Note: the PDK is modified. The flow below ran on ASAP7 with modified .lib files, in which the cells' delays, pin capacitances and power were randomly rescaled. The results are therefore not those of the original ASAP7. The other PDK files (.lef, .gds, wire RC) are unchanged.

==> config.mk <==
export PLATFORM = asap7
export DESIGN_NAME = fp_wb_arbiter
export DESIGN_NICKNAME = d
export VERILOG_FILES = /design/src/rtl/fp_wb_arbiter.sv
export SDC_FILE = /design/constraint.sdc
export NUM_CORES = 1
export LEC_CHECK = 0
export ABC_AREA = 0
export BUFFER_PORTS_ARGS = -buffer_cell BUFx2_ASAP7_75t_R
export CAP_MARGIN = 20
export CORE_MARGIN = 1
export CORE_UTILIZATION = 43
export CORNER = TC
export DETAILED_ROUTE_END_ITERATION = 10
export PLACE_DENSITY = 0.79
export SLEW_MARGIN = 20
export SYNTH_ARGS = -nofsm -noshare
export SYNTH_HDL_FRONTEND = slang
export SYNTH_SLANG_ARGS = --single-unit
export TC_NLDM_LIB_FILES = /design/modified/asap7sc7p5t_AO_RVT_TT_nldm_211120.lib /design/modified/asap7sc7p5t_INVBUF_RVT_TT_nldm_220122.lib /design/modified/asap7sc7p5t_OA_RVT_TT_nldm_211120.lib /design/modified/asap7sc7p5t_SIMPLE_RVT_TT_nldm_211120.lib /design/modified/asap7sc7p5t_SEQ_RVT_TT_nldm_220123.lib
==> constraint.sdc <==
# times in ps, capacitances in fF
create_clock -name clk -period 470 [get_ports clk]
set_clock_uncertainty 20 [all_clocks]
set_input_delay 70.5 -clock clk [delete_from_list [all_inputs] [get_ports clk]]
set_output_delay 70.5 -clock clk [all_outputs]
set_load 5 [all_outputs]
==> src/rtl/fp_wb_arbiter.sv <==
// fp_wb_arbiter: round-robin arbiter merging FP unit results onto one registered writeback port
module fp_wb_arbiter #(
  parameter int NUM_UNITS = 4,
  parameter int ID_W      = 3,
  parameter int FLEN      = 64
) (
  input  logic                                 clk,
  input  logic                                 rst,
  input  logic [NUM_UNITS-1:0]                 unit_done,
  input  logic [NUM_UNITS-1:0][ID_W-1:0]       unit_id,
  input  logic [NUM_UNITS-1:0][FLEN-1:0]       unit_rd,
  input  logic [NUM_UNITS-1:0][4:0]            unit_fflags,
  output logic [NUM_UNITS-1:0]                 unit_ack,
  output logic                                 wb_valid,
  output logic [ID_W-1:0]                      wb_id,
  output logic [FLEN-1:0]                      wb_data,
  input  logic                                 wb_ready,
  input  logic                                 fflags_clr,
  output logic [4:0]                           fflags_acc
);
  localparam int IW = NUM_UNITS > 1 ? $clog2(NUM_UNITS) : 1;
  logic [IW-1:0] rr_ptr;
  logic [IW-1:0] gnt_idx;
  logic [NUM_UNITS-1:0] sel;
  logic gnt;
  logic grant;
  logic slot_free;
  logic retire;
  logic [4:0] wb_fflags;
  function automatic logic [IW-1:0] wrap(input int v);
    return IW'(v % NUM_UNITS);
  endfunction
  assign slot_free = ~wb_valid | wb_ready;
  assign retire    = wb_valid & wb_ready;
  assign grant     = |unit_ack;
  // first pending unit at or after rr_ptr; ack only when the output slot can take it
  always_comb begin
    gnt     = 1'b0;
    gnt_idx = '0;
    sel     = '0;
    for (int k = 0; k < NUM_UNITS; k++) begin
      if (!gnt && unit_done[wrap(int'(rr_ptr) + k)]) begin
        gnt                            = 1'b1;
        gnt_idx                        = wrap(int'(rr_ptr) + k);
        sel[wrap(int'(rr_ptr) + k)]    = 1'b1;
      end
    end
    unit_ack = (gnt && slot_free && rst) ? sel : '0;
  end
  // writeback register: load on grant, drain on acceptance, hold while stalled
  always_ff @(posedge clk or negedge rst) begin
    if (!rst) begin
      rr_ptr    <= '0;
      wb_valid  <= 1'b0;
      wb_id     <= '0;
      wb_data   <= '0;
      wb_fflags <= '0;
    end else if (grant) begin
      rr_ptr    <= gnt_idx == IW'(NUM_UNITS - 1) ? '0 : gnt_idx + 1'b1;
      wb_valid  <= 1'b1;
      wb_id     <= unit_id[gnt_idx];
      wb_data   <= unit_rd[gnt_idx];
      wb_fflags <= unit_fflags[gnt_idx];
    end else if (wb_ready) begin
      wb_valid  <= 1'b0;
    end
  end
  // sticky exception flags; a clear coinciding with a retirement keeps only the retiring flags
  always_ff @(posedge clk or negedge rst) begin
    if (!rst) fflags_acc <= '0;
    else if (fflags_clr) fflags_acc <= retire ? wb_fflags : 5'd0;
    else if (retire) fflags_acc <= fflags_acc | wb_fflags;
  end
endmodule

==> asap7_excerpts/config.mk <==
# From asap7/config.mk (excerpt)
# A value set with ?= is a default, which the design's own settings replace.
export DONT_USE_CELLS          = *x1p*_ASAP7* *xp*_ASAP7*
export DONT_USE_CELLS          += SDF* ICG*
export IO_PLACER_H             ?= M4
export IO_PLACER_V             ?= M5
export PLACE_DENSITY ?= 0.60
export MIN_ROUTING_LAYER       ?= M2
export MIN_CLK_ROUTING_LAYER   ?= M4
export MAX_ROUTING_LAYER       ?= M7
==> asap7_excerpts/tech.lef <==
# From asap7/lef/asap7_tech_1x_201209.lef (excerpt)
LAYER M1
  TYPE ROUTING ;
  DIRECTION VERTICAL ;
  PITCH 0.036 ;
  WIDTH 0.018 ;
END M1
LAYER M2
  TYPE ROUTING ;
  DIRECTION HORIZONTAL ;
  WIDTH 0.018 ;
  PITCH 0.045 0.036 ;
END M2
LAYER M3
  TYPE ROUTING ;
  DIRECTION VERTICAL ;
  PITCH 0.036 ;
  WIDTH 0.018 ;
END M3
LAYER M4
  TYPE ROUTING ;
  DIRECTION HORIZONTAL ;
  PITCH 0.048 ;
  WIDTH 0.024 ;
END M4
LAYER M5
  TYPE ROUTING ;
  DIRECTION VERTICAL ;
  PITCH 0.048 ;
  WIDTH 0.024 ;
END M5
LAYER M6
  TYPE ROUTING ;
  DIRECTION HORIZONTAL ;
  PITCH 0.064 ;
  WIDTH 0.032 ;
END M6
LAYER M7
  TYPE ROUTING ;
  DIRECTION VERTICAL ;
  PITCH 0.064 ;
  WIDTH 0.032 ;
  TYPE ROUTING ;
  DIRECTION VERTICAL ;
END M7
# From asap7/lef/asap7sc7p5t_28_R_1x_220121a.lef (excerpt)
SITE asap7sc7p5t
  CLASS CORE ;
  SIZE 0.054 BY 0.270 ;
END asap7sc7p5t
==> asap7_excerpts/setRC.tcl <==
# From asap7/setRC.tcl (excerpt)
# kohm/um and fF/um, for estimates until the routed wires are extracted.
set_layer_rc -layer M2 -resistance 4.62311E-02 -capacitance 1.84542E-01
set_layer_rc -layer M3 -resistance 3.63251E-02 -capacitance 1.53955E-01
set_layer_rc -layer M4 -resistance 2.03083E-02 -capacitance 1.89434E-01
set_layer_rc -layer M5 -resistance 1.93005E-02 -capacitance 1.71593E-01
set_layer_rc -layer M6 -resistance 1.18619E-02 -capacitance 1.76146E-01
set_layer_rc -layer M7 -resistance 1.25311E-02 -capacitance 1.47030E-01
set_wire_rc -signal -resistance 3.23151E-02 -capacitance 1.73323E-01
set_wire_rc -clock -resistance 5.13971E-02 -capacitance 1.44549E-01
==> asap7_excerpts/modified/cells.lib <==
/* Modified .lib (not the original ASAP7 values) */
/* Excerpt of the modified library that the flow read. It holds, for a selection of cell families,
   the type with the most total area after synthesis of the first run. It also covers part of the
   worst setup path after synthesis of the first run. Some of that path's arcs have their delay
   table, with only the index points near the path's slews and loads. Where several tables fit an
   arc's edges, the slowest sets its delay; tables that set no delay on this path are left out.
   Further tables are examples, with their first few index points only. All files have the units and
   conditions of the first. Everything else is left out. */
/* /design/modified/asap7sc7p5t_AO_RVT_TT_nldm_211120.lib (modified) */
library (asap7sc7p5t_AO_RVT_TT_nldm_211120) {
  delay_model : table_lookup;
  capacitive_load_unit (1,ff);
  leakage_power_unit : "1pW";
  time_unit : "1ps";
  voltage_unit : "1V";
  input_threshold_pct_fall : 50;
  input_threshold_pct_rise : 50;
  nom_voltage : 0.7;
  output_threshold_pct_fall : 50;
  output_threshold_pct_rise : 50;
  slew_lower_threshold_pct_fall : 10;
  slew_lower_threshold_pct_rise : 10;
  slew_upper_threshold_pct_fall : 90;
  slew_upper_threshold_pct_rise : 90;
  lu_table_template (delay_template_7x7_x1) {
    variable_1 : input_net_transition;
    variable_2 : total_output_net_capacitance;
  }
  power_lut_template (power_template_7x7_x1) {
    variable_1 : input_transition_time;
    variable_2 : total_output_net_capacitance;
  }
  cell (AO21x2_ASAP7_75t_R) {
    area : 0.10206;
    pin (Y) {
      direction : output;
      function : "(A1 * A2) + (B)";
      max_capacitance : 92.16;
      timing () {
        related_pin : "B";
        timing_sense : positive_unate;
        timing_type : combinational;
        when : "(!A1 * A2)";
        cell_fall (delay_template_7x7_x1) {
          index_1 ("5, 10, 20, 40");
          index_2 ("1.44, 2.88");
          values ( \
            "37.547, 42.7036", \
            "39.4117, 44.5664", \
            "43.2003, 48.3905", \
            "50.5012, 55.6279" \
          );
        }
      }
    }
    pin (A1) {
      direction : input;
      capacitance : 0.812255;
    }
    pin (A2) {
      direction : input;
      capacitance : 0.834828;
    }
    pin (B) {
      direction : input;
      capacitance : 0.835771;
    }
  }
  cell (AO221x1_ASAP7_75t_R) {
    area : 0.1458;
    leakage_power () {
      value : 138.123;
    }
    pin (Y) {
      direction : output;
      function : "(A1 * A2) + (B1 * B2) + (C)";
      max_capacitance : 46.08;
      internal_power () {
        related_pin : "C";
        when : "(!A1 * !A2 * !B1 * !B2)";
        rise_power (power_template_7x7_x1) {
          index_1 ("5, 10");
          index_2 ("0.72, 1.44, 2.88");
          values ( \
            "0.089122, 0.0927054, 0.0960696", \
            "0.0869807, 0.0904104, 0.0940113" \
          );
        }
      }
    }
    pin (A1) {
      direction : input;
      capacitance : 0.688989;
    }
    pin (A2) {
      direction : input;
      capacitance : 0.638905;
    }
    pin (B1) {
      direction : input;
      capacitance : 0.756041;
    }
    pin (B2) {
      direction : input;
      capacitance : 0.708033;
    }
    pin (C) {
      direction : input;
      capacitance : 0.703221;
    }
  }
  cell (AOI221x1_ASAP7_75t_R) {
    area : 0.20412;
    pin (Y) {
      direction : output;
      function : "(!A1 * !B1 * !C) + (!A1 * !B2 * !C) + (!A2 * !B1 * !C) + (!A2 * !B2 * !C)";
      max_capacitance : 46.08;
      timing () {
        related_pin : "B1";
        timing_sense : negative_unate;
        timing_type : combinational;
        when : "(A1 * !A2 * B2 * !C)";
        cell_rise (delay_template_7x7_x1) {
          index_1 ("10, 20, 40");
          index_2 ("5.76, 11.52, 23.04, 46.08");
          values ( \
            "64.8561, 114.086, 212.494, 409.3", \
            "68.734, 118.003, 216.446, 413.194", \
            "76.3353, 125.729, 224.162, 420.939" \
          );
        }
      }
    }
    pin (A1) {
      direction : input;
      capacitance : 1.28812;
    }
    pin (A2) {
      direction : input;
      capacitance : 1.21977;
    }
    pin (B1) {
      direction : input;
      capacitance : 1.28766;
    }
    pin (B2) {
      direction : input;
      capacitance : 1.22801;
    }
    pin (C) {
      direction : input;
      capacitance : 1.26911;
    }
  }
}
/* /design/modified/asap7sc7p5t_INVBUF_RVT_TT_nldm_220122.lib (modified) */
library (asap7sc7p5t_INVBUF_RVT_TT_nldm_211120) {
  lu_table_template (delay_template_7x7_x1) {
    variable_1 : input_net_transition;
    variable_2 : total_output_net_capacitance;
  }
  cell (BUFx2_ASAP7_75t_R) {
    area : 0.0729;
    leakage_power () {
      value : 227.831;
    }
    pin (Y) {
      direction : output;
      function : "A";
      max_capacitance : 92.16;
    }
    pin (A) {
      direction : input;
      capacitance : 0.657163;
    }
  }
  cell (BUFx6f_ASAP7_75t_R) {
    area : 0.1458;
    pin (Y) {
      direction : output;
      function : "A";
      max_capacitance : 184.32;
      timing () {
        related_pin : "A";
        timing_sense : positive_unate;
        timing_type : combinational;
        cell_fall (delay_template_7x7_x1) {
          index_1 ("20, 40");
          index_2 ("5.76, 11.52");
          values ( \
            "25.592, 29.6989", \
            "32.2665, 36.5161" \
          );
        }
      }
    }
    pin (A) {
      direction : input;
      capacitance : 1.47953;
    }
  }
  cell (INVx1_ASAP7_75t_R) {
    area : 0.04374;
    leakage_power () {
      value : 42.4618;
    }
    pin (Y) {
      direction : output;
      function : "!A";
      max_capacitance : 46.08;
      timing () {
        related_pin : "A";
        timing_sense : negative_unate;
        timing_type : combinational;
        cell_rise (delay_template_7x7_x1) {
          index_1 ("5, 10");
          index_2 ("0.72, 1.44, 2.88");
          values ( \
            "6.83808, 9.74284, 15.4197", \
            "8.61237, 11.4997, 17.1398" \
          );
        }
      }
    }
    pin (A) {
      direction : input;
      capacitance : 0.942291;
    }
  }
}
/* /design/modified/asap7sc7p5t_OA_RVT_TT_nldm_211120.lib (modified) */
library (asap7sc7p5t_OA_RVT_TT_nldm_211120) {
  lu_table_template (delay_template_7x7_x1) {
    variable_1 : input_net_transition;
    variable_2 : total_output_net_capacitance;
  }
  power_lut_template (power_template_7x7_x1) {
    variable_1 : input_transition_time;
    variable_2 : total_output_net_capacitance;
  }
  cell (OA211x2_ASAP7_75t_R) {
    area : 0.11664;
    leakage_power () {
      value : 210.733;
    }
    pin (Y) {
      direction : output;
      function : "(A1 * B * C) + (A2 * B * C)";
      max_capacitance : 92.16;
      timing () {
        related_pin : "A2";
        timing_sense : positive_unate;
        timing_type : combinational;
        cell_rise (delay_template_7x7_x1) {
          index_1 ("20, 40");
          index_2 ("1.44, 2.88, 5.76");
          values ( \
            "29.6907, 33.8179, 40.639", \
            "35.2521, 39.324, 46.1622" \
          );
        }
      }
      internal_power () {
        related_pin : "C";
        when : "(!A1 * A2 * B)";
        rise_power (power_template_7x7_x1) {
          index_1 ("5, 10");
          index_2 ("1.44, 2.88");
          values ( \
            "0.209819, 0.216711", \
            "0.207621, 0.214668" \
          );
        }
      }
    }
    pin (A1) {
      direction : input;
      capacitance : 0.693091;
    }
    pin (A2) {
      direction : input;
      capacitance : 0.734009;
    }
    pin (B) {
      direction : input;
      capacitance : 0.559213;
    }
    pin (C) {
      direction : input;
      capacitance : 0.574325;
    }
  }
}
/* /design/modified/asap7sc7p5t_SIMPLE_RVT_TT_nldm_211120.lib (modified) */
library (asap7sc7p5t_SIMPLE_RVT_TT_nldm_211120) {
  lu_table_template (delay_template_7x7_x1) {
    variable_1 : input_net_transition;
    variable_2 : total_output_net_capacitance;
  }
  cell (AND2x2_ASAP7_75t_R) {
    area : 0.08748;
    leakage_power () {
      value : 229.173;
    }
    pin (Y) {
      direction : output;
      function : "(A * B)";
      max_capacitance : 92.16;
    }
    pin (A) {
      direction : input;
      capacitance : 0.599324;
    }
    pin (B) {
      direction : input;
      capacitance : 0.652639;
    }
  }
  cell (AND2x4_ASAP7_75t_R) {
    area : 0.1458;
    pin (Y) {
      direction : output;
      function : "(A * B)";
      max_capacitance : 184.32;
      timing () {
        related_pin : "A";
        timing_sense : positive_unate;
        timing_type : combinational;
        cell_fall (delay_template_7x7_x1) {
          index_1 ("10, 20");
          index_2 ("2.88, 5.76");
          values ( \
            "26.7189, 30.6408", \
            "31.4317, 35.3757" \
          );
        }
      }
    }
    pin (A) {
      direction : input;
      capacitance : 1.2683;
    }
    pin (B) {
      direction : input;
      capacitance : 1.22316;
    }
  }
  cell (NAND2x1_ASAP7_75t_R) {
    area : 0.08748;
    leakage_power () {
      value : 139.59;
    }
    pin (Y) {
      direction : output;
      function : "(!A) + (!B)";
      max_capacitance : 46.08;
      timing () {
        related_pin : "A";
        timing_sense : negative_unate;
        timing_type : combinational;
        cell_rise (delay_template_7x7_x1) {
          index_1 ("5, 10");
          index_2 ("0.72, 1.44, 2.88");
          values ( \
            "15.3581, 19.7451, 28.3017", \
            "17.8969, 22.4279, 30.956" \
          );
        }
      }
    }
    pin (A) {
      direction : input;
      capacitance : 1.38626;
    }
    pin (B) {
      direction : input;
      capacitance : 1.38646;
    }
  }
  cell (NOR2x1_ASAP7_75t_R) {
    area : 0.08748;
    leakage_power () {
      value : 109.964;
    }
    pin (Y) {
      direction : output;
      function : "(!A * !B)";
      max_capacitance : 46.08;
      timing () {
        related_pin : "A";
        timing_sense : negative_unate;
        timing_type : combinational;
        cell_rise (delay_template_7x7_x1) {
          index_1 ("5, 10");
          index_2 ("0.72, 1.44, 2.88");
          values ( \
            "7.78677, 10.1407, 14.778", \
            "9.04829, 11.4208, 16.0822" \
          );
        }
      }
    }
    pin (A) {
      direction : input;
      capacitance : 1.53208;
    }
    pin (B) {
      direction : input;
      capacitance : 1.55629;
    }
  }
  cell (OR4x1_ASAP7_75t_R) {
    area : 0.10206;
    leakage_power () {
      value : 68.3967;
    }
    pin (Y) {
      direction : output;
      function : "(A) + (B) + (C) + (D)";
      max_capacitance : 46.08;
      timing () {
        related_pin : "A";
        timing_sense : positive_unate;
        timing_type : combinational;
        cell_rise (delay_template_7x7_x1) {
          index_1 ("5, 10");
          index_2 ("0.72, 1.44, 2.88");
          values ( \
            "11.0671, 13.581, 18.3559", \
            "12.4569, 14.9589, 19.7382" \
          );
        }
      }
    }
    pin (A) {
      direction : input;
      capacitance : 0.733295;
    }
    pin (B) {
      direction : input;
      capacitance : 0.678782;
    }
    pin (C) {
      direction : input;
      capacitance : 0.673766;
    }
    pin (D) {
      direction : input;
      capacitance : 0.697695;
    }
  }
  cell (TIEHIx1_ASAP7_75t_R) {
    area : 0.04374;
    leakage_power () {
      value : 1.21003;
    }
    pin (H) {
      direction : output;
      function : "1";
    }
  }
}
/* /design/modified/asap7sc7p5t_SEQ_RVT_TT_nldm_220123.lib (modified) */
library (asap7sc7p5t_SEQ_RVT_TT_nldm_220123) {
  lu_table_template (delay_template_7x7) {
    variable_1 : input_net_transition;
    variable_2 : total_output_net_capacitance;
  }
  power_lut_template (passive_power_template_7x1) {
    variable_1 : input_transition_time;
  }
  cell (DFFASRHQNx1_ASAP7_75t_R) {
    area : 0.37908;
    leakage_power () {
      value : 268.356;
    }
    pin (QN) {
      direction : output;
      function : "IQN";
      max_capacitance : 46.08;
      timing () {
        related_pin : "CLK";
        timing_sense : non_unate;
        timing_type : rising_edge;
        cell_fall (delay_template_7x7) {
          index_1 ("5, 10, 20");
          index_2 ("1.44, 2.88");
          values ( \
            "62.2023, 71.9212", \
            "64.048, 73.7716", \
            "67.6421, 77.3676" \
          );
        }
      }
    }
    pin (CLK) {
      direction : input;
      capacitance : 0.578624;
      internal_power () {
        when : "(!D * !RESETN * !SETN * !QN)";
        rise_power (passive_power_template_7x1) {
          index_1 ("5, 10");
          values ( \
            "0.234972, 0.232415" \
          );
        }
      }
    }
    pin (D) {
      direction : input;
      capacitance : 0.702099;
    }
    pin (RESETN) {
      direction : input;
      capacitance : 0.924737;
    }
    pin (SETN) {
      direction : input;
      capacitance : 1.34931;
    }
    ff (IQN,IQNN) {
      clear : "!SETN";
      clocked_on : "CLK";
      next_state : "!D";
      preset : "!RESETN";
    }
  }
}
The following results are with the modified .lib, not the original.
-- Yosys cells after proc, flatten, opt, wreduce, memory -nomap -nowiden
Cells that the tools add are included.
- $lt $le $gt $ge: 9
- shift-type cells: 0
- equal/unequal tests: 1
- multipliers: 0
- multiplexer cells: 41
- add/sub/neg operators: 4
- reductions and logical operators: 15
- bitwise operators: 7
- div/mod/pow operators: 0
- operator list (operator ; number):
    binary-select mux 64 bit (select 2 bit) ; 1
    two-way mux 64 bit ; 1
    two-way mux 4 bit ; 5
    two-way mux 5 bit ; 4
    less-than comparator 2 x 3 -> 1 bit, second input constant ; 5
    two-way mux 1 bit ; 14
    OR 4 bit ; 3
    binary-select mux 5 bit (select 2 bit) ; 1
    two-way mux 2 bit ; 5
    logical AND 1 bit ; 9
    binary-select mux 1 bit (select 2 bit) ; 4
    demux 1 bit (select 2 bit) ; 4
    >= comparator 2 x 1 -> 1 bit, second input constant ; 4
    binary-select mux 3 bit (select 2 bit) ; 1
    OR 5 bit ; 1
    adder 2 x 1 -> 2 bit, second input constant ; 2
    adder 2 bit, second input constant ; 2
    nonzero test 2 bit ; 2
    OR reduction 4 bit ; 1
    zero test 1 bit ; 3
    two-way mux 3 bit ; 1
    equality test 2 bit, second input constant ; 1
    AND 1 bit ; 1
    inverter 1 bit ; 1
    OR 1 bit ; 1
- bits in read-only memories: 0
- bits of input ports: 296
- bits in latches: 0
- logic and storage cells: 83
- flip-flop bits (word level): 80
- memories: 0
- memory bits (writable): 0

-- Depth between registers and ports, before layout
Gate-level depths: netlist of the first run.
- depth in word-level cells: 17
- mapped depth: 9

-- Worst setup path before layout of the first run
OpenSTA, ideal clock, no wires.
- kind: flip-flop to flip-flop
- start: register rr_ptr[1]
- end: register wb_data[61]
- setup time: 21.9 ps
- setup slack: 5.3 ps
- arrival: 422.8 ps
- cell stages (with the launch flop): 7
- period minus slack after synthesis: 464.7 ps
- data required time: 428.1 ps
- path through: DFFASRHQNx1 -> BUFx6f -> AND2x4 -> AO21x2 -> AOI221x1 -> AO211x2 -> OA211x2
- cells in the longest elaborated chain, start to end: 16
- elaborated cells between the ends (all ways): 58
- RTL lines (what ; line ; RTL):
    from (decl) ; 22 ; logic [IW-1:0] rr_ptr;
    from (signal assigned) ; 59 ; rr_ptr <= gnt_idx == IW'(NUM_UNITS - 1) ? '0 : gnt_idx + 1'b1;
    branches (longest 16 deep; another with less-than comparator 2 x 3 -> 1 bit) ; -- ;
    to (signal assigned) ; 62 ; wb_data <= unit_rd[gnt_idx];
    to (decl) ; 16 ; output logic [FLEN-1:0] wb_data,
Parallel ways; which one is timed is not known. The select of a mux whose other input is x is not followed.
A chain may end at the register's enable or synchronous reset.

-- Worst setup path after layout of the first run
- start: register rr_ptr[1]
- end: register wb_data[26]
The elaborated chain is that of the path after synthesis.

-- Cells and area after synthesis of the first run, for the excerpt's cell types
- instances and area (cell type ; number ; total area (µm²)):
    DFFASRHQNx1 ; 80 ; 30.326
    AO221x1 ; 74 ; 10.789
    OA211x2 ; 72 ; 8.398
    NAND2x1 ; 75 ; 6.561
    AND2x2 ; 74 ; 6.474
    BUFx2 ; 51 ; 3.718
    INVx1 ; 77 ; 3.368
    BUFx6f ; 13 ; 1.895
    AO21x2 ; 2 ; 0.204
    AOI221x1 ; 1 ; 0.204
    OR4x1 ; 2 ; 0.204
    NOR2x1 ; 2 ; 0.175
    AND2x4 ; 1 ; 0.146
    TIEHIx1 ; 1 ; 0.044
    types not in the excerpt (22) ; 193 ; 19.275
    total ; 718 ; 91.781

-- Slew, load and delay along the worst setup path after synthesis of the first run
OpenSTA, ideal clock, no wires.
- kind: flip-flop to flip-flop
- launch clock arrival: 0.0 ps
- arc by arc (cell type ; arc ; edges ; slew at the input (ps) ; load capacitance (fF) ; cell delay (ps) ; arrival at the output (ps)):
    DFFASRHQNx1 ; CLK to QN ; rise to fall ; 0.0 ; 2.42 ; 67.0 ; 67.0
    BUFx6f ; A to Y ; fall to fall ; 37.3 ; 10.52 ; 34.9 ; 101.8
    AND2x4 ; A to Y ; fall to fall ; 18.9 ; 3.84 ; 32.2 ; 134.1
    AO21x2 ; B to Y ; fall to fall ; 14.5 ; 2.71 ; 45.7 ; 179.7
    AOI221x1 ; B1 to Y ; fall to rise ; 24.1 ; 12.41 ; 127.2 ; 307.0
    AO211x2 ; A2 to Y ; rise to rise ; 243.9 ; 0.73 ; 87.9 ; 394.9
    OA211x2 ; A2 to Y ; rise to rise ; 21.1 ; 0.70 ; 27.9 ; 422.8
- arrival: 422.8 ps
- data required time: 428.1 ps
- setup slack: 5.3 ps

The following results are with the modified .lib, not the original.
==> metrics.log, run 1 <==
INFO  metric route.m4.wl = 458 um
INFO  metric post_synth_and_or_nand_nor_area_fraction = 0.165
INFO  metric power_per_cell_area = 9540 nW/um^2
INFO  metric wirelength_m2 = 925 um
INFO  metric arrival = 510 ps
INFO  metric vdd_ir_drop_max = 2.49 mV
INFO  metric rsz0062_at_grt = true
INFO  metric share_of_layout_cells_above_drive_strength_1 = 0.572
INFO  metric drt_wl_total = 2.92 mm
INFO  metric multiInputGateArea = 51.3 sq um
INFO  metric antenna_diode_count = 0
INFO  metric dp_hpwl = 2.15 mm
INFO  metric area_growth = 36.0%
INFO  metric cp_max_fo = 52
INFO  metric fin_total_pwr = 1.19 mW
INFO  metric clk_latency = 75 ps
INFO  metric dpl_worst_slack = 24.3 ps
INFO  metric reg2reg_depth = 7
INFO  metric clock_sink_count = 80
INFO  metric post_drt_wl_per_cell = 2.35 um
INFO  metric m3_length = 1.23 mm
INFO  metric die_area = 276 sq um
INFO  metric max_clock_freq = 2180 MHz
INFO  metric synth_compound_area_frac = 0.393
INFO  metric timing.critical_path.required = 521 ps
INFO  metric dr.first_iter.drc_count = 159
INFO  metric crit_slowest_cell = DFFASRHQNx1_ASAP7_75t_R
INFO  metric detail_route.vias_per_cell = 7.31
INFO  metric critical_path.cell_chain = BUFx6f -> AND2x2 -> OR3x1 -> OR4x1 -> BUFx10 -> AO221x1 -> OA211x2
INFO  metric power.static_leakage = 125 nW
INFO  metric setup_violations = 0
INFO  metric cts_buffer_depth = 2
INFO  metric ff_latch_area = 30.3 sq um
INFO  metric post-route-min-period = 459 ps
INFO  metric routabilityCongestion = 0.575
INFO  metric io_buffer_count = 372
INFO  metric critical_path_start_type = flip-flop
INFO  metric maxSlewViolCount = 0
INFO  metric htreeDepth = 3
INFO  metric timing.reg2reg.setup_slack = 11 ps
INFO  metric layout.cells.most_common = BUFx2_ASAP7_75t_R
INFO  metric floorplan.die.height = 16.6 um
INFO  metric number_of_nets_at_the_end_of_the_flow = 1430
INFO  metric netlist_instances = 718
INFO  metric maxSlewHeadroom = 0.265
INFO  metric cts_inserted_buffers = 9
INFO  metric via_count_of_the_first_global_routing_pass = 8456
INFO  metric dieWidth = 16.6 um
INFO  metric final_util = 0.598
INFO  metric cts_tree = done
INFO  metric synth.cell_area = 91.8 sq um
INFO  metric yosys.area_share.adder = 0
INFO  metric worst_setup_path_end_kind = flip-flop
INFO  metric via_count = 9096
INFO  metric first_pass_grt_wire_length = 4.39 mm
INFO  metric synth_area_per_cell = 0.128 sq um
INFO  metric fin_worst_hold_slack = -1.06 ps
INFO  metric rows = 53
INFO  metric commonest_cells_after_routing_fill_and_taps_aside = BUFx2_ASAP7_75t_R, DFFASRHQNx1_ASAP7_75t_R, TIEHIx1_ASAP7_75t_R, OA21x2_ASAP7_75t_R
INFO  metric grt_max_degree = 82
INFO  metric antenna_left = 0
INFO  metric r2r-end = wb_data[26]
INFO  metric timing.critical_path.slowest_cell_delay = 94 ps
INFO  metric clkSlewWorstSetupHoldPaths = 35 ps
INFO  metric combinational_family_with_the_most_area_after_synthesis = compound AO/OA/AOI/OAI gates
INFO  metric post_synth_xor_area_fraction = 0
INFO  metric synth.yosys.seq_area_share = 0.330
INFO  metric violations = negative hold slack
INFO  metric startpoint = rr_ptr[1]
INFO  metric grt_overflow_total = 0
INFO  metric starting_density_of_the_core = 0.440
INFO  metric count_of_distinct_cell_types_in_the_synthesized_netlist = 36
INFO  metric n_fill_cell = 1136
INFO  metric drc = 0
INFO  metric register_bit_count_reported_by_yosys = 80
INFO  metric firstDrtPassIters = 4
INFO  metric boundaryPins = 373
INFO  metric min_period_over_period = 0.976
INFO  metric cts.root.buffer_cell = BUFx4_ASAP7_75t_R
INFO  metric placeableCoreArea = 209 sq um
INFO  metric reg2reg_from = rr_ptr[1]
INFO  metric final-hold-violation-count = 3
INFO  metric maxCapViolations = 0
INFO  metric final.setup.worst_slack = 11.1 ps
INFO  metric critPathKind = reg2reg
INFO  metric setup_tns = 0 ps
INFO  metric worst_slew_pin_slew = 235 ps
INFO  metric hp-class = in2async
INFO  metric top_layer_used = M6
INFO  metric run_status = complete, but fails checks
INFO  metric groute.usage.overall = 0.124
INFO  metric synthesis.yosys.warnings = 1
routing by layer:
metal,global-route usage,up-vias
M7,0,-
M6,0,0
M5,0.0792,8
M4,0.0563,276
M3,0.218,909
M2,0.264,4580
M1,-,3323
cell type report:
cell class | count | area share
multi-input cells | 484 | 0.411
repair buffers | 400 | 0.248
flip-flops and latches | 80 | 0.243
inverters | 79 | 0.0282
tie cells | 80 | 0.0280
well taps | 106 | 0.0248
clock buffers | 11 | 0.0144
clock inverters | 4 | 0.00269
power breakdown:
part           switching (mW)  leakage, nW  total (mW)  internal (mW)
Sequential             0.0733         13.8       0.330          0.256
Clock                  0.0924         4.50       0.173         0.0803
Combinational           0.389          107       0.689          0.299
Total                   0.555          125        1.19          0.636
worst max path at each step:
stage             endpoint  slack (ps)  cells past startpoint
2_1_floorplan  wb_data[61]           5                      6
3_3_place_gp   wb_data[61]          30                      7
3_5_place_dp   wb_data[61]          24                      7
4_1_cts        unit_ack[1]           3                      5
5_1_grt        unit_ack[1]          -1                      6
6_report       wb_data[26]          11                      7
metrics by stage:
stage	cell area, sq um	instances
2_1_floorplan	95.2	797
3_3_place_gp	122	1227
3_5_place_dp	122	1227
4_1_cts	125	1244
5_1_grt	125	1244
6_report	125	1244
critical path: cells and delay by family, from the launching register on:
family          cells  cell delay [ps]
compound gates      2              121
simple gates        3              102
flops               1               94
buf+inv             2               75
synthesized netlist by cell type (all sizes together):
| cell | count | area share |
|---|---|---|
| OAI22 | 7 | 0.011 |
| DFFASRHQN | 80 | 0.33 |
| OA21 | 76 | 0.085 |
| AO221 | 74 | 0.12 |
| NOR2 | 2 | 0.0019 |
| AO211 | 1 | 0.0025 |
| BUF | 74 | 0.072 |
| TIEHI | 1 | 0.00048 |
| AND3 | 7 | 0.0068 |
| INV | 79 | 0.038 |
| AND4 | 2 | 0.0022 |
| NAND2 | 75 | 0.071 |
| NOR3 | 1 | 0.0017 |
| AO22 | 2 | 0.0029 |
| OR2 | 2 | 0.0019 |
| NAND3 | 1 | 0.0017 |
| AOI221 | 1 | 0.0022 |
| AO21 | 75 | 0.072 |
| AO31 | 1 | 0.0025 |
| OR4 | 3 | 0.0035 |
| OAI21 | 2 | 0.0025 |
| OA211 | 72 | 0.092 |
| AND2 | 75 | 0.072 |
| AOI21 | 2 | 0.0025 |
| AOI22 | 1 | 0.0016 |
| OR3 | 2 | 0.0019 |
kinds of logic (layout without fill, tap and decap cells):
logic type,count (synthesis),after routing
compound gates,314,314
simple gates,170,170
buf+inv,153,494
flops,80,80
other cells,1,80
state kept, by name, indices dropped and copies added (netlist names):
signal      count
wb_valid        1
wb_fflags       5
wb_id           3
fflags_acc      5
wb_data        64
rr_ptr          2
repair_timing:
item                       CTS  global route
hold buffers                 1             0
gates resized for setup      0             3
pin swaps                    0             2
setup buffers                1             0
hold endpoints to repair     5             0
setup endpoints to repair    1             9
(Power assumes the default switching activity.)
==> run 2: changes to the inputs <==
==> constraint.sdc (replaced) <==
# times in ps, capacitances in fF
create_clock -name clk -period 470 [get_ports clk]
set_clock_uncertainty 20 [all_clocks]
set_input_delay 0 -clock clk [delete_from_list [all_inputs] [get_ports clk]]
set_output_delay 0 -clock clk [all_outputs]
set_load 5 [all_outputs]
The following results are with the modified .lib, not the original.
==> run 2 against run 1 <==
  * Global-route usage grew 1.6 points
  * The run ends with negative hold slack, negative setup slack unresolved
  * Power grew 13%
  * Sequential share of layout area shrank 5.9 points
==> metrics.log, run 2 (synthesis gave the netlist of run 1 again) <==
INFO  metric placeableCoreArea = 209 sq um
INFO  metric violations = negative hold slack, negative setup slack
INFO  metric area_growth = 80.0%
INFO  metric placed_cells_incl_taps = 1218
INFO  metric final-hold-violation-count = 39
INFO  metric power_per_cell_area = 8140 nW/um^2
INFO  metric grt_max_degree = 93
INFO  metric layout.cells.most_common = BUFx2_ASAP7_75t_R
INFO  metric antenna_diode_count = 0
INFO  metric via_count = 12.5k
INFO  metric cts.root.buffer_cell = BUFx4_ASAP7_75t_R
INFO  metric largest_register_ffs = 64
INFO  metric htreeDepth = 3
INFO  metric io_buffer_count = 372
INFO  metric clk_latency = 77 ps
INFO  metric number_of_standard_cells_in_the_final_layout_excluding_fillers = 1790
INFO  metric run_status = complete, but fails checks
INFO  metric min_period_over_period = 1.07
INFO  metric largestRegisters = wb_data x64, fflags_acc x5, wb_fflags x5
INFO  metric drt_wl_total = 4.19 mm
INFO  metric grt_overflow_total = 0
INFO  metric post-route-min-period = 501 ps
INFO  metric critical_path.cell_chain = AND2x4 -> AO21x2 -> AO221x2 -> BUFx24 -> AO221x1 -> BUFx2 -> OA211x2
INFO  metric maxSlewViolCount = 0
INFO  metric groute.usage.overall = 0.140
INFO  metric boundaryPins = 373
INFO  metric via_count_of_the_first_global_routing_pass = 9831
INFO  metric maxCapViolations = 0
INFO  metric worst_slew_pin_slew = 209 ps
INFO  metric worst_path_dominant_cell_family = compound AO/OA/AOI/OAI gates
INFO  metric commonest_cells_after_routing_fill_and_taps_aside = BUFx2_ASAP7_75t_R, DFFASRHQNx1_ASAP7_75t_R, TIEHIx1_ASAP7_75t_R, INVx1_ASAP7_75t_R, OA21x2_ASAP7_75t_R
INFO  metric clock_sink_count = 80
INFO  metric antenna_left = 0
INFO  metric timing.critical_path.buf_inv = 2
INFO  metric crit_slowest_cell = DFFASRHQNx1_ASAP7_75t_R
INFO  metric critPathKind = reg2reg
INFO  metric cts_inserted_buffers = 9
INFO  metric final_util = 0.792
INFO  metric timing.critical_path.required = 522 ps
INFO  metric largest_register = wb_data
INFO  metric floorplan.die.height = 16.6 um
INFO  metric rows = 53
INFO  metric max_clock_freq = 1990 MHz
INFO  metric power.static_leakage = 198 nW
INFO  metric fin_worst_hold_slack = -29.7 ps
INFO  metric firstDrtPassIters = 4
INFO  metric route.m4.wl = 677 um
INFO  metric wirelength_m2 = 1.05 mm
INFO  metric cp_max_fo = 92
INFO  metric critical_path_start_type = flip-flop
INFO  metric fin_total_pwr = 1.34 mW
INFO  metric detail_route.vias_per_cell = 7.00
INFO  metric final.setup.worst_slack = -31.5 ps
INFO  metric m3_length = 2.10 mm
INFO  metric dpl_worst_slack = 35.1 ps
INFO  metric share_of_layout_cells_above_drive_strength_1 = 0.710
INFO  metric dieWidth = 16.6 um
INFO  metric drc = 0
INFO  metric number_of_nets_at_the_end_of_the_flow = 1975
INFO  metric arrival = 553 ps
INFO  metric hp-class = in2reg
INFO  metric worst_setup_path_end_kind = flip-flop
INFO  metric dr.first_iter.drc_count = 313
INFO  metric timing.critical_path.slowest_cell_delay = 89 ps
INFO  metric routabilityCongestion = 0.582
INFO  metric vdd_ir_drop_max = 2.69 mV
INFO  metric clkSlewWorstSetupHoldPaths = 34 ps
INFO  metric cts_tree = done
INFO  metric first_pass_grt_wire_length = 5.00 mm
INFO  metric die_area = 276 sq um
INFO  metric starting_density_of_the_core = 0.440
INFO  metric setup_violations = 28
INFO  metric post_drt_wl_per_cell = 2.34 um
INFO  metric cts_buffer_depth = 2
INFO  metric maxSlewHeadroom = 0.347
INFO  metric dp_hpwl = 2.09 mm
-- run 2: worst paths after layout --
| path | start | end | slack (ps) | cells past startpoint |
|---|---|---|---|---|
| min reg2reg | fflags_acc[2] | fflags_acc[2] | 46 | 1 |
| max reg2reg | rr_ptr[1] | wb_data[16] | -31 | 7 |
| max | rr_ptr[1] | wb_data[16] | -31 | 7 |
| min in group asynchronous | rst | wb_data[0] | 8 | 6 |
| min | unit_rd[182] | wb_data[54] | -30 | 3 |
| max in group asynchronous | rst | wb_data[40] | 353 | 6 |
-- run 2: final cells by class --
class | count | area (sq um)
inverters | 79 | 3.50
clock inverters | 4 | 0.248
clock buffers | 12 | 1.87
well taps | 106 | 3.09
fillers | 858 | 43.4
tie cells | 80 | 3.50
flip-flops and latches | 80 | 30.3
multi-input cells | 484 | 51.5
repair buffers | 945 | 71.2
-- run 2: tightest hold or removal path, delay by kind of cell --
| kind | cells | cell delay [ps] |
|---|---|---|
| AOI/OAI and AO/OA | 2 | 72 |
| buffers and inverters | 1 | 17 |
-- run 2: metal layers --
layer,track usage,share of wire
M3,0.270,0.50
M2,0.279,0.25
M5,0.0840,0.088
M4,0.0604,0.16
M6,0,0
M7,0,0
-- run 2: metrics by stage --
stage / instance area [sq um] / TNS, ps
finish: 165 / -194
global route: 165 / -315
CTS: 142 / 0
detailed placement: 122 / 0
global placement: 122 / 0
floorplan: 95.2 / 0
-- run 2: report_power, final --
group,switching (mW),leakage (nW),internal (mW)
clock,0.0928,4.49,0.0799
combinational,0.447,179,0.389
sequential,0.0800,13.8,0.256
-- run 2: timing repair --
action	CTS	global route
setup buffers	0	3
endpoints found under the hold margin	159	72
hold buffers	250	300
endpoints found under the setup margin	0	46
==> run 3: changes to the inputs <==
--- a/config.mk
+++ b/config.mk
@@ -8,6 +8,7 @@
 export ABC_AREA = 0
 export BUFFER_PORTS_ARGS = -buffer_cell BUFx2_ASAP7_75t_R
 export CAP_MARGIN = 20
+export CORE_ASPECT_RATIO = 1.4
 export CORE_MARGIN = 1
 export CORE_UTILIZATION = 43
 export CORNER = TC
The following results are with the modified .lib, not the original.
==> run 3 against run 2 <==
  * The flow still finishes with violations (negative hold slack, negative setup slack)
  * Clock-buffer cell count fell by 1
  * Hold slack improved by 0.43 ps
  * Die area rose by 0.30%
  * Sequential power barely moved
  * Global-route usage rose by 0.42 points
  * Clock power fell by 24%
  * Core utilization fell by 0.55 points
==> metrics.log, run 3 (synthesis gave the netlist of run 1 again) <==
INFO  metric critPathKind = reg2reg
INFO  metric final.setup.worst_slack = -58.3 ps
INFO  metric critical_path_start_type = flip-flop
INFO  metric hp-class = in2reg
INFO  metric grt_max_degree = 83
INFO  metric max_clock_freq = 1890 MHz
INFO  metric power_per_cell_area = 7940 nW/um^2
INFO  metric area_growth = 79.4%
INFO  metric number_of_nets_at_the_end_of_the_flow = 1978
INFO  metric via_count = 12.8k
INFO  metric n_fill_cell = 735
INFO  metric maxCapViolations = 0
INFO  metric drc = 0
INFO  metric maxSlewHeadroom = 0.309
INFO  metric final_util = 0.786
INFO  metric clkSlewWorstSetupHoldPaths = 34 ps
INFO  metric multiInputGateArea = 51.3 sq um
INFO  metric clk_latency = 77 ps
INFO  metric placeableCoreArea = 209 sq um
INFO  metric vdd_ir_drop_max = 3.96 mV
INFO  metric grt_overflow_total = 0
INFO  metric wirelength_m2 = 1.08 mm
INFO  metric boundaryPins = 373
INFO  metric commonest_cells_after_routing_fill_and_taps_aside = BUFx2_ASAP7_75t_R, DFFASRHQNx1_ASAP7_75t_R, TIEHIx1_ASAP7_75t_R, INVx1_ASAP7_75t_R, OA21x2_ASAP7_75t_R
INFO  metric top_layer_used = M7
INFO  metric dr.first_iter.drc_count = 385
INFO  metric setup_tns = -1510 ps
INFO  metric antenna_left = 0
INFO  metric firstDrtPassIters = 4
INFO  metric io_buffer_count = 372
INFO  metric antenna_diode_count = 0
INFO  metric timing.critical_path.required = 512 ps
INFO  metric arrival = 570 ps
INFO  metric cp_max_fo = 72
INFO  metric dieWidth = 14.3 um
INFO  metric share_of_layout_cells_above_drive_strength_1 = 0.711
INFO  metric rows = 63
INFO  metric post-route-min-period = 528 ps
INFO  metric cts_post_setup_buffers_inserted = 0
INFO  metric starting_density_of_the_core = 0.438
INFO  metric floorplan.die.height = 19.3 um
INFO  metric htreeDepth = 3
INFO  metric ff_latch_area = 30.3 sq um
INFO  metric post_drt_wl_per_cell = 2.43 um
INFO  metric route.m4.wl = 643 um
INFO  metric fin_worst_hold_slack = -29.3 ps
INFO  metric via_count_of_the_first_global_routing_pass = 9927
INFO  metric maxSlewViolCount = 0
INFO  metric largest_register = wb_data
INFO  metric worst_setup_path_end_kind = flip-flop
INFO  metric drt_wl_total = 4.40 mm
INFO  metric cts_tree = done
INFO  metric routabilityCongestion = 0.597
INFO  metric groute.usage.overall = 0.144
INFO  metric dp_hpwl = 2.23 mm
INFO  metric min_period_over_period = 1.12
INFO  metric setup_violations = 48
INFO  metric power.static_leakage = 193 nW
INFO  metric largestRegisters = wb_data x64, fflags_acc x5, wb_fflags x5
INFO  metric cts_buffer_depth = 2
INFO  metric run_status = complete, but fails checks
INFO  metric clock_sink_count = 80
INFO  metric m3_length = 2.24 mm
INFO  metric layout.cells.most_common = BUFx2_ASAP7_75t_R
INFO  metric violations = negative hold slack, negative setup slack
INFO  metric die_area = 277 sq um
INFO  metric cts.root.buffer_cell = BUFx4_ASAP7_75t_R
INFO  metric worst_slew_pin_slew = 221 ps
INFO  metric first_pass_grt_wire_length = 5.05 mm
INFO  metric final-hold-violation-count = 54
INFO  metric cts_inserted_buffers = 9
INFO  metric largest_register_ffs = 64
INFO  metric detail_route.vias_per_cell = 7.05
-- run 3: cell count changes in the layout (fill, tap and decap cells not counted), moves of 2 or more --
cell,delta
BUFx2_ASAP7_75t_R,+6
BUFx6f_ASAP7_75t_R,+6
BUFx3_ASAP7_75t_R,-4
AND2x4_ASAP7_75t_R,-3
BUFx16f_ASAP7_75t_R,-2
AND2x2_ASAP7_75t_R,+3
BUFx24_ASAP7_75t_R,-2
-- run 3: final cells by class --
class / instances / area share
clock buffer: 11 / 0.00673
clock inverter: 4 / 0.00150
inverter: 79 / 0.0212
multi-input combinational: 484 / 0.312
sequential: 80 / 0.184
tap: 126 / 0.0223
tie: 80 / 0.0212
timing repair buffer: 948 / 0.431
-- run 3: final timing paths --
kind,slack [ps],cells after the start,from,to
hold reg to reg,46,1,wb_fflags[4],fflags_acc[4]
min in group asynchronous,11,7,rst,wb_data[44]
max in group asynchronous,303,8,rst,wb_data[34]
setup / recovery,-58,7,rr_ptr[1],wb_data[61]
hold / removal,-29,3,unit_rd[139],wb_data[11]
setup reg to reg,-58,7,rr_ptr[1],wb_data[61]
-- run 3: where the power goes --
| part | total [mW] | internal (mW) | switching (mW) |
|---|---|---|---|
| registers | 0.337 | 0.256 | 0.0803 |
| clock network | 0.131 | 0.0431 | 0.0881 |
| logic | 0.840 | 0.386 | 0.454 |
-- run 3: worst max-delay path, stage by stage, from the launching register on --
cell and delay [ps]:
DFFASRHQNx1_ASAP7_75t_R 84, AND2x4_ASAP7_75t_R 44, AO21x2_ASAP7_75t_R 49, AOI221x1_ASAP7_75t_R 49
BUFx24_ASAP7_75t_R 54, AO211x2_ASAP7_75t_R 91, BUFx2_ASAP7_75t_R 26, OA211x2_ASAP7_75t_R 26
-- run 3: routing by layer --
layer | global-route usage | up-vias
M1 | - | 4419
M2 | 0.283 | 6315
M3 | 0.287 | 1645
M4 | 0.0467 | 375
M5 | 0.0956 | 10
M6 | 0 | 4
M7 | 0 | -
-- run 3: timing repair --
item	CTS	global route
endpoints found under the hold margin	160	72
hold buffers	253	303
setup endpoints to repair	0	24
-- run 3: stage by stage --
step	hold WS [ps]	setup slack [ps]	cell area, sq um	total power, mW	std cells
after global placement	10.3	18.1	122	1.02	1240
after global routing	-31.7	-2.51	165	1.33	1812
after floorplan	-42.6	5.34	95.2	0.866	797
final	-29.3	-58.3	165	1.31	1812
after CTS	-42.6	3.94	142	1.21	1508
after detailed placement	10.4	9.37	122	1.02	1240
